## config.mk

```make
export PLATFORM = ihp-sg13g2
export DESIGN_NAME = mem_port_arbiter_flat
export DESIGN_NICKNAME = d
export VERILOG_FILES = /design/src/rtl/mem_port_arbiter_if.sv /design/src/rtl/mem_port_arbiter.sv /design/src/flat_wrapper.sv
export SDC_FILE = /design/constraint.sdc
export NUM_CORES = 1
export LEC_CHECK = 0
export BUFFER_PORTS_ARGS = -buffer_cell sg13g2_buf_2
export CAP_MARGIN = 20
export CELL_PAD_IN_SITES_DETAIL_PLACEMENT = 0
export CELL_PAD_IN_SITES_GLOBAL_PLACEMENT = 1
export CORE_ASPECT_RATIO = 0.75
export CORE_MARGIN = 24
export CORE_UTILIZATION = 36
export CTS_BUF_LIST = sg13g2_buf_2 sg13g2_buf_4 sg13g2_buf_8
export CTS_CLUSTER_DIAMETER = 40
export DETAILED_ROUTE_END_ITERATION = 8
export HOLD_SLACK_MARGIN = 0.15
export PLACE_DENSITY = 0.87
export REMOVE_ABC_BUFFERS = 1
export SETUP_SLACK_MARGIN = 0.1
export SLEW_MARGIN = 15
export SYNTH_ARGS = -nofsm -noshare
export SYNTH_HDL_FRONTEND = slang
export SYNTH_SLANG_ARGS = --single-unit
```

## constraint.sdc

```tcl
create_clock -name i_clk -period 1.1 [get_ports i_clk]
set_input_delay 0.11 -clock i_clk [delete_from_list [all_inputs] [get_ports i_clk]]
set_output_delay 0.11 -clock i_clk [all_outputs]
set_load 0.02 [all_outputs]
```

## src/rtl/mem_port_arbiter_if.sv

```systemverilog
// Bundles the fetch, data and memory-port signals of the shared memory arbiter.
// slave: arbiter side; master: requesters and memory side.
interface mem_port_arbiter_if #(
  parameter int ADDR_W = 64,
  parameter int DATA_W = 64
);
  logic              if_req;
  logic [ADDR_W-1:0] if_addr;
  logic              if_kill;
  logic              if_gnt;
  logic              if_rvalid;
  logic [DATA_W-1:0] if_rdata;
  logic              d_req;
  logic              d_we;
  logic [ADDR_W-1:0] d_addr;
  logic [DATA_W-1:0] d_wdata;
  logic              d_gnt;
  logic              d_rvalid;
  logic [DATA_W-1:0] d_rdata;
  logic              mem_en;
  logic              mem_we;
  logic [ADDR_W-1:0] mem_addr;
  logic [DATA_W-1:0] mem_wdata;
  logic [DATA_W-1:0] mem_rdata;
  logic              busy;

  modport slave (
    input  if_req, if_addr, if_kill, d_req, d_we, d_addr, d_wdata, mem_rdata,
    output if_gnt, if_rvalid, if_rdata, d_gnt, d_rvalid, d_rdata,
           mem_en, mem_we, mem_addr, mem_wdata, busy
  );

  modport master (
    output if_req, if_addr, if_kill, d_req, d_we, d_addr, d_wdata, mem_rdata,
    input  if_gnt, if_rvalid, if_rdata, d_gnt, d_rvalid, d_rdata,
           mem_en, mem_we, mem_addr, mem_wdata, busy
  );
endinterface

```

## src/rtl/mem_port_arbiter.sv

```systemverilog
// Shares one fixed-latency memory port between fetch and data, one transaction at a time.
// Grant in IDLE, response MEM_LAT+2 cycles later; requesters hold req until gnt (no queueing).
module mem_port_arbiter #(
  parameter int ADDR_W     = 64,
  parameter int DATA_W     = 64,
  parameter int MEM_LAT    = 2,
  parameter int STREAK_MAX = 4
) (
  input logic            i_clk,
  input logic            i_rst,
  mem_port_arbiter_if.slave bus
);
  localparam int SW = $clog2(STREAK_MAX + 1);
  localparam int CW = $clog2(MEM_LAT + 1);
  localparam logic [SW-1:0] STREAK_CAP = SW'(STREAK_MAX);
  localparam logic [CW-1:0] LAT_CNT    = CW'(MEM_LAT);

  typedef enum logic [1:0] {IDLE, ISSUE, WAIT} state_t;

  state_t            r_state;
  state_t            w_next;
  logic              r_own_d;
  logic              r_we;
  logic              r_kill;
  logic [ADDR_W-1:0] r_addr;
  logic [DATA_W-1:0] r_wdata;
  logic [SW-1:0]     r_streak;
  logic [CW-1:0]     r_cnt;
  logic              r_if_rvalid;
  logic              r_d_rvalid;
  logic [DATA_W-1:0] r_if_rdata;
  logic [DATA_W-1:0] r_d_rdata;
  logic              w_d_win;
  logic              w_if_gnt;
  logic              w_d_gnt;
  logic              w_issue;
  logic              w_last;

  always_ff @(posedge i_clk) begin
    if (i_rst) r_state <= IDLE;
    else       r_state <= w_next;
  end

  always_comb begin
    w_next   = r_state;
    w_if_gnt = 1'b0;
    w_d_gnt  = 1'b0;
    w_issue  = 1'b0;
    w_last   = 1'b0;
    // Data wins ties unless fetch has already been passed over STREAK_MAX times.
    w_d_win  = bus.d_req && !(bus.if_req && (r_streak == STREAK_CAP));
    case (r_state)
      IDLE: begin
        if (!i_rst) begin
          w_d_gnt  = w_d_win;
          w_if_gnt = bus.if_req && !w_d_win;
        end
        if (w_d_gnt || w_if_gnt) w_next = ISSUE;
      end
      ISSUE: begin
        w_issue = 1'b1;
        w_next  = WAIT;
      end
      WAIT: begin
        if (r_cnt == LAT_CNT) begin
          w_last = 1'b1;
          w_next = IDLE;
        end
      end
      default: w_next = IDLE;
    endcase
  end

  always_ff @(posedge i_clk) begin
    if (i_rst) begin
      r_own_d     <= 1'b0;
      r_we        <= 1'b0;
      r_kill      <= 1'b0;
      r_addr      <= '0;
      r_wdata     <= '0;
      r_streak    <= '0;
      r_cnt       <= '0;
      r_if_rvalid <= 1'b0;
      r_d_rvalid  <= 1'b0;
      r_if_rdata  <= '0;
      r_d_rdata   <= '0;
    end else begin
      r_if_rvalid <= 1'b0;
      r_d_rvalid  <= 1'b0;
      if (w_d_gnt) begin
        r_own_d  <= 1'b1;
        r_we     <= bus.d_we;
        r_addr   <= bus.d_addr;
        r_wdata  <= bus.d_wdata;
        r_kill   <= 1'b0;
        r_streak <= bus.if_req ? r_streak + 1'b1 : '0;
      end else if (w_if_gnt) begin
        r_own_d  <= 1'b0;
        r_we     <= 1'b0;
        r_addr   <= bus.if_addr;
        r_wdata  <= '0;
        r_kill   <= bus.if_kill;
        r_streak <= '0;
      end else if ((r_state != IDLE) && !r_own_d && bus.if_kill) begin
        r_kill <= 1'b1;
      end
      if (w_issue)                        r_cnt <= CW'(1);
      else if ((r_state == WAIT) && !w_last) r_cnt <= r_cnt + 1'b1;
      // A kill arriving in the final WAIT cycle still suppresses the response.
      if (w_last) begin
        if (r_own_d) begin
          r_d_rvalid <= 1'b1;
          if (!r_we) r_d_rdata <= bus.mem_rdata;
        end else if (!(r_kill || bus.if_kill)) begin
          r_if_rvalid <= 1'b1;
          r_if_rdata  <= bus.mem_rdata;
        end
      end
    end
  end

  assign bus.if_gnt    = w_if_gnt;
  assign bus.d_gnt     = w_d_gnt;
  assign bus.if_rvalid = r_if_rvalid;
  assign bus.if_rdata  = r_if_rdata;
  assign bus.d_rvalid  = r_d_rvalid;
  assign bus.d_rdata   = r_d_rdata;
  assign bus.mem_en    = w_issue;
  assign bus.mem_we    = w_issue && r_we;
  assign bus.mem_addr  = w_issue ? r_addr : '0;
  assign bus.mem_wdata = w_issue ? r_wdata : '0;
  assign bus.busy      = (r_state != IDLE);
endmodule

```

## src/flat_wrapper.sv

```systemverilog
// flat-port wrapper written by rule: the top's interface ports become plain ports
module mem_port_arbiter_flat 
#(
  parameter int ADDR_W     = 64,
  parameter int DATA_W     = 64,
  parameter int MEM_LAT    = 2,
  parameter int STREAK_MAX = 4
)
  (i_clk, i_rst, bus_if_req, bus_if_addr, bus_if_kill, bus_d_req, bus_d_we, bus_d_addr, bus_d_wdata, bus_mem_rdata, bus_if_gnt, bus_if_rvalid, bus_if_rdata, bus_d_gnt, bus_d_rvalid, bus_d_rdata, bus_mem_en, bus_mem_we, bus_mem_addr, bus_mem_wdata, bus_busy);
  mem_port_arbiter_if #(.ADDR_W(ADDR_W), .DATA_W(DATA_W)) bus_i ();
  input logic i_clk;
  input logic i_rst;
  input wire logic [$bits(bus_i.if_req)-1:0] bus_if_req;
  input wire logic [$bits(bus_i.if_addr)-1:0] bus_if_addr;
  input wire logic [$bits(bus_i.if_kill)-1:0] bus_if_kill;
  input wire logic [$bits(bus_i.d_req)-1:0] bus_d_req;
  input wire logic [$bits(bus_i.d_we)-1:0] bus_d_we;
  input wire logic [$bits(bus_i.d_addr)-1:0] bus_d_addr;
  input wire logic [$bits(bus_i.d_wdata)-1:0] bus_d_wdata;
  input wire logic [$bits(bus_i.mem_rdata)-1:0] bus_mem_rdata;
  output wire logic [$bits(bus_i.if_gnt)-1:0] bus_if_gnt;
  output wire logic [$bits(bus_i.if_rvalid)-1:0] bus_if_rvalid;
  output wire logic [$bits(bus_i.if_rdata)-1:0] bus_if_rdata;
  output wire logic [$bits(bus_i.d_gnt)-1:0] bus_d_gnt;
  output wire logic [$bits(bus_i.d_rvalid)-1:0] bus_d_rvalid;
  output wire logic [$bits(bus_i.d_rdata)-1:0] bus_d_rdata;
  output wire logic [$bits(bus_i.mem_en)-1:0] bus_mem_en;
  output wire logic [$bits(bus_i.mem_we)-1:0] bus_mem_we;
  output wire logic [$bits(bus_i.mem_addr)-1:0] bus_mem_addr;
  output wire logic [$bits(bus_i.mem_wdata)-1:0] bus_mem_wdata;
  output wire logic [$bits(bus_i.busy)-1:0] bus_busy;
  assign bus_i.if_req = bus_if_req;
  assign bus_i.if_addr = bus_if_addr;
  assign bus_i.if_kill = bus_if_kill;
  assign bus_i.d_req = bus_d_req;
  assign bus_i.d_we = bus_d_we;
  assign bus_i.d_addr = bus_d_addr;
  assign bus_i.d_wdata = bus_d_wdata;
  assign bus_i.mem_rdata = bus_mem_rdata;
  assign bus_if_gnt = bus_i.if_gnt;
  assign bus_if_rvalid = bus_i.if_rvalid;
  assign bus_if_rdata = bus_i.if_rdata;
  assign bus_d_gnt = bus_i.d_gnt;
  assign bus_d_rvalid = bus_i.d_rvalid;
  assign bus_d_rdata = bus_i.d_rdata;
  assign bus_mem_en = bus_i.mem_en;
  assign bus_mem_we = bus_i.mem_we;
  assign bus_mem_addr = bus_i.mem_addr;
  assign bus_mem_wdata = bus_i.mem_wdata;
  assign bus_busy = bus_i.busy;
  mem_port_arbiter #(.ADDR_W(ADDR_W), .DATA_W(DATA_W), .MEM_LAT(MEM_LAT), .STREAK_MAX(STREAK_MAX)) u_core (.i_clk(i_clk), .i_rst(i_rst), .bus(bus_i));
endmodule
```

==> results of run 1 <==
-- state kept, by name, summed over array words and instances (netlist names) --
| register | count |
|---|---|
| u_core.bus.d_rdata | 64 |
| u_core.bus.if_rdata | 64 |
| u_core.r_addr | 64 |
| u_core.r_wdata | 64 |
| u_core.r_streak | 3 |
| u_core.r_cnt | 2 |
| u_core.r_state | 2 |
| u_core.bus.d_rvalid | 1 |
| u_core.bus.if_rvalid | 1 |
| u_core.r_kill | 1 |
| u_core.r_own_d | 1 |
| u_core.r_we | 1 |
-- cells by family after synthesis --
kind of cell,Yosys count,share of synthesized area [%]
compound gates,338,15.5
buf+inv,198,7.20
flops,268,57.5
other cells,1,0.0318
simple gates,549,19.7
-- placed cells by master (no fill, tap or decap), drive strengths merged --
cell	count
a21oi	133
a221oi	66
a22oi	68
and2	130
buf	915
dfrbpq	268
dlygate4sd3	256
inv	102
nand2	259
nand2b	48
nand3b	25
nand4	2
nor2	74
nor2b	6
nor4	2
o21ai	71
or2	2
or4	1
tiehi	268
-- power groups by stage --
stage | Sequential (W) | Clock (W) | Combinational (W)
2_1_floorplan | 0.0139 | 0 | 0.000832
3_3_place_gp | 0.0139 | 0 | 0.00198
3_5_place_dp | 0.0139 | 0 | 0.00202
4_1_cts | 0.0138 | 0.00825 | 0.00314
5_1_grt | 0.0138 | 0.00884 | 0.00415
6_report | 0.0138 | 0.00845 | 0.00400
-- how the worst min path moves through the flow --
stage,start,endpoint,slack [ns],cells after the start
after floorplan,i_rst,u_core.bus.d_rdata[0],0.16,1
after global placement,u_core.bus.if_rdata[47],u_core.bus.if_rdata[47],0.28,2
after detailed placement,u_core.bus.d_rdata[43],u_core.bus.d_rdata[43],0.29,2
after CTS,bus_if_addr[53],u_core.r_addr[53],0.15,4
after global routing,bus_if_addr[53],u_core.r_addr[53],0.15,4
final,bus_if_addr[53],u_core.r_addr[53],0.16,4
-- worst max-delay path, cell delays in order, from the launching register on --
cell      delay (ns)
dfrbpq_1        0.18
buf_2           0.09
or2_1           0.14
or2_1           0.13
nor2_2          0.09
buf_8           0.10
buf_8           0.07
buf_16          0.07
buf_16          0.07
buf_16          0.07
a22oi_1         0.09
nor2_1          0.17
-- routing by layer --
| layer | up-vias | global-route usage [%] | wire, um |
|---|---|---|---|
| Metal3 | 1063 | 19.7 | 43100 |
| Metal1 | 7155 | - | - |
| Metal2 | 7840 | 30.5 | 50500 |
| Metal5 | - | 0 | 320 |
| Metal4 | 35 | 0.814 | 8660 |
-- repair_timing --
action                                 in CTS  in global routing
endpoints found under the hold margin     261                  0
resized for setup                         398                387
hold buffers                              256                  0
setup buffers                              40                 34
gates cloned                                0                  0
setup endpoints to repair                 397                399
pin swaps                                 134                218
-- through the flow --
step | total power (W) | setup slack, ns
finish | 0.0263 | -0.328
global route | 0.0268 | -0.400
CTS | 0.0252 | -0.258
detailed placement | 0.0159 | -0.116
global placement | 0.0159 | -0.0630
floorplan | 0.0147 | -3.14
-- layout make-up --
type                       count  area, sq um  area share [%]
clock buffer                  73         1720            3.85
clock inverter                31          250           0.560
inverter                      71          392           0.877
multi-input combinational    887         9450            21.2
sequential                   268        13100            29.4
tie                          268         1950            4.35
timing repair buffer        1098        17800            39.8
==> flow_summary.ini, run 1 <==
[setup_path]
crit_path_start_kind = register
rr_endpoint = u_core.r_wdata[33]
cp-startpoint = u_core.r_state[1]
endpoint_kind = register
cp_max_fo = 7
r2r_start = u_core.r_state[1]
critPathKind = reg2reg
worstPathRequired_ns = 1.24
endpoint = u_core.r_wdata[33]
reg2reg_depth = 11
cp.arrival_ns = 1.57
reg2reg_slack_ns = -0.33

[sta]
fin_crit_sh_pct = 130
final_max_slew_viol_count = 0
maxSlewHeadroom_pct = 88.8
setup_viol = 393
finalSetupTns_ns = -56.98
min_period_ns = 1.43
fin_skew_ns = 0.0136
tightestPinTransition_ns = 0.281
setup_ws_ns = -0.328
clock.fmax_ghz = 0.700
final_hold_viol_count = 0
rsz0062_at_grt = yes
fin_hold_ws_ns = 0.159
drv_fanout = 0

[clocking]
cts_root_buf = buf_8
ctsLongestPathBuffers = 3
ctsHtreeMaxLevel = 3
cts_sinks = 268
cts_tree = done
path_clk_slew_ns = 0.04
cts_buffers = 62
clk_latency_ns = 0.31

[synth]
synthTopCellsByCount = dfrbpq_1 (268), nand2_1 (259), a21oi_1 (133)
synth_area_sq_um = 22800
synth.most_common_cell = dfrbpq_1
ys_types = 24
ys_ff_latch = 268
synthTopCellsByArea = dfrbpq_1 (58%), nand2_1 (8.2%), a21oi_1 (5.3%)
syn_avg_cell_area_sq_um = 16.9
synth.yosys.seq_area_share_pct = 57.5
ys.flop_type = dfrbpq_1
synth_top_area_share_pct = 57.5
ys_warn_count = 1
synth_area_leader_cell = dfrbpq_1
syn_inst = 1354

[power]
vdd_ir_drop_max_uv = 9410
power_switching_w = 0.00530
p_leak_nw = 1730
power.share.sequential_pct = 52.6
internal_power_w = 0.0210
power_density_nw_per_um2 = 588
pwr-share-clk_pct = 32.2
pwr-share-comb_pct = 15.2
p_sw_share_pct = 20.2

[global_routing]
antenna_found_initial = 0
grt_max_degree = 9
grt_pass1_vias = 15146
grt_first_pass_wirelength_um = 127000
grt_overflow = 0
track_usage_pct = 12.4

[placement]
hpwl_um = 60400
dpl.cell_count = 2262
gp_congestion = 0.639
place_area_sq_um = 31400
portBuffers = 524

[route]
wl_per_cell_um = 38.0
drt-total-wl_um = 103000
drt_iter0_drc = 1634
num_vias = 16093
viasPerCell = 5.97
drtPass1Iterations = 5
route.detailed.drc = 0
drtAntennaViolNets = 0

[floorplanning]
die_y_um = 266
rows = 57
die_x_um = 339
start_util_pct = 36.5
n_tap_cell = 0
ios = 525
die_area_sq_um = 90100
fp.coreArea_sq_um = 62600

[finish]
stdcell_count = 2696
drive_gt1_share_pct = 44.0
fin_area_sq_um = 44700
syn_to_final_growth_pct = 95.7
diodes = 0
nets = 2918
fillers = 2316
final_core_util_pct = 71.4

[run_status]
outcome = finished with violations
violations = setup timing

[hold_path]
min_path_type = in2reg

[run]
drv_cap = 0
Note: power is estimated with default switching activity, not from simulation.
==> run 2, diff against run 1 <==
--- a/config.mk
+++ b/config.mk
@@ -19,6 +19,7 @@
 export PLACE_DENSITY = 0.87
 export REMOVE_ABC_BUFFERS = 1
 export SETUP_SLACK_MARGIN = 0.1
+export SKIP_CTS_REPAIR_TIMING = 1
 export SLEW_MARGIN = 15
 export SYNTH_ARGS = -nofsm -noshare
 export SYNTH_HDL_FRONTEND = slang
==> run 2 against run 1 <==
  * The run still ends with setup timing unresolved
  * Clock-buffer cell count is the same
  * Global-route usage shrank 2.5 points
  * Non-clock buffer count shrank 28
  * Critical path depth shrank 1
  * Combinational power fell by 3%
  * Register-to-register slack got worse by 0.05 ns
  * Cell area is 1.3% lower
  * Fmax fell by 3.4%
  * Clock power shrank 0.6%
  * Sequential cell count is the same
  * Via count is 4.9% lower
==> flow_summary.ini, run 2 (synthesis results as in run 1) <==
[run_status]
outcome = finished with violations
violations = setup timing

[global_routing]
grt_pass1_vias = 13155
grt_max_degree = 9
antenna_found_initial = 1
grt_first_pass_wirelength_um = 102000
track_usage_pct = 9.95
grt_overflow = 0

[sta]
tightestPinTransition_ns = 0.342
maxSlewHeadroom_pct = 86.4
rsz0062_at_grt = yes
finalSetupTns_ns = -55.85
fin_crit_sh_pct = 134
setup_ws_ns = -0.378
min_period_ns = 1.48
setup_viol = 373
clock.fmax_ghz = 0.676
final_max_slew_viol_count = 0
drv_fanout = 0
fin_skew_ns = 0.0126
final_hold_viol_count = 0

[clocking]
clk_latency_ns = 0.31
ctsLongestPathBuffers = 3
cts_tree = done
cts_root_buf = buf_8
ctsHtreeMaxLevel = 3
cts_buffers = 62
cts_sinks = 268
path_clk_slew_ns = 0.04

[power]
power.share.sequential_pct = 52.9
pwr-share-clk_pct = 32.2
pwr-share-comb_pct = 14.8
internal_power_w = 0.0209
p_leak_nw = 1740
power_switching_w = 0.00512
vdd_ir_drop_max_uv = 11600
p_sw_share_pct = 19.6
power_density_nw_per_um2 = 591

[route]
viasPerCell = 5.74
drtPass1Iterations = 4
route.detailed.drc = 0
wl_per_cell_um = 35.2
drt-total-wl_um = 94000
drt_iter0_drc = 1228
drtAntennaViolNets = 0
num_vias = 15302

[finish]
stdcell_count = 2668
nets = 2890
drive_gt1_share_pct = 42.5
layout_common_cells = buf_2 (450), tiehi (268), dfrbpq_1 (267), buf_8 (253), dlygate4sd3_1 (242)
final_common_cell = buf_2
diodes = 0
syn_to_final_growth_pct = 93.2

[floorplanning]
fp.coreArea_sq_um = 62600
start_util_pct = 36.5
die_area_sq_um = 90100
n_tap_cell = 0
die_x_um = 339
rows = 57
die_y_um = 266
ios = 525

[run]
drv_cap = 0

[placement]
dpl.cell_count = 2262
hpwl_um = 60400
portBuffers = 524
gp_congestion = 0.639

[setup_path]
cp.arrival_ns = 1.57
endpoint_kind = register
cp_max_fo = 8
worstPathRequired_ns = 1.19
critPathKind = reg2reg
crit_path_start_kind = register

[hold_path]
min_path_type = in2reg
[run 2: changes by cell type in the layout (fill, tap and decap cells not counted), moves of 10 or more]
| cell | before | now |
|---|---|---|
| buf_16 | 103 | 93 |
| and2_1 | 90 | 117 |
| buf_8 | 235 | 253 |
| and2_2 | 40 | 13 |
| dlygate4sd3_1 | 256 | 242 |
| buf_2 | 464 | 450 |
[run 2: layout make-up]
class,instances,area (sq um)
clock buffer,73,1720
clock inverter,31,250
fill,2395,18500
inverter,71,388
multi-input combinational,887,9320
sequential,268,13100
tie,268,1950
timing repair buffer,1070,17300
[run 2: power groups by stage]
stage / Sequential (W) / Combinational, W / Clock (W)
after floorplan: 0.0139 / 0.000832 / 0
after global placement: 0.0139 / 0.00198 / 0
after detailed placement: 0.0139 / 0.00202 / 0
after CTS: 0.0138 / 0.00202 / 0.00825
after global routing: 0.0138 / 0.00404 / 0.00880
final: 0.0138 / 0.00387 / 0.00840
[run 2: worst max-delay path: stages, from the launching register on]
cell and delay [ns]:
dfrbpq_1 0.18, buf_2 0.09, or2_1 0.10, buf_1 0.09, nor2_2 0.04, buf_2 0.09
buf_2 0.09, buf_8 0.09, buf_1 0.08, buf_1 0.10, a221oi_1 0.32
[run 2: final timing paths]
check	from	cells after the start	slack (ns)	to
min reg2reg	u_core.bus.d_rdata[34]	2	0.29	u_core.bus.d_rdata[34]
max reg2reg	u_core.r_state[1]	10	-0.38	u_core.r_addr[11]
max	u_core.r_state[1]	10	-0.38	u_core.r_addr[11]
min	i_rst	3	0.15	u_core.r_streak[0]
[run 2: through the flow]
stage | power (W) | instance area, sq um | utilization, % | worst slack [ns] | hold WS [ns]
after global routing | 0.0266 | 44100 | 70.5 | -0.443 | 0.149
after floorplan | 0.0147 | 23500 | - | -3.14 | 0.163
after detailed placement | 0.0159 | 31400 | 50.1 | -0.116 | 0.288
final | 0.0261 | 44100 | 70.5 | -0.378 | 0.149
after global placement | 0.0159 | 31400 | 50.1 | -0.0630 | 0.282
after CTS | 0.0240 | 33300 | 53.3 | -0.431 | -0.0442
[run 2: metal layers]
metal / global-route usage, % / wire length [um] / vias up
Metal1: - / - / 7095
Metal3: 18.3 / 40700 / 677
Metal4: 0 / 4780 / 6
Metal5: 0 / 84 / -
Metal2: 21.7 / 48500 / 7524
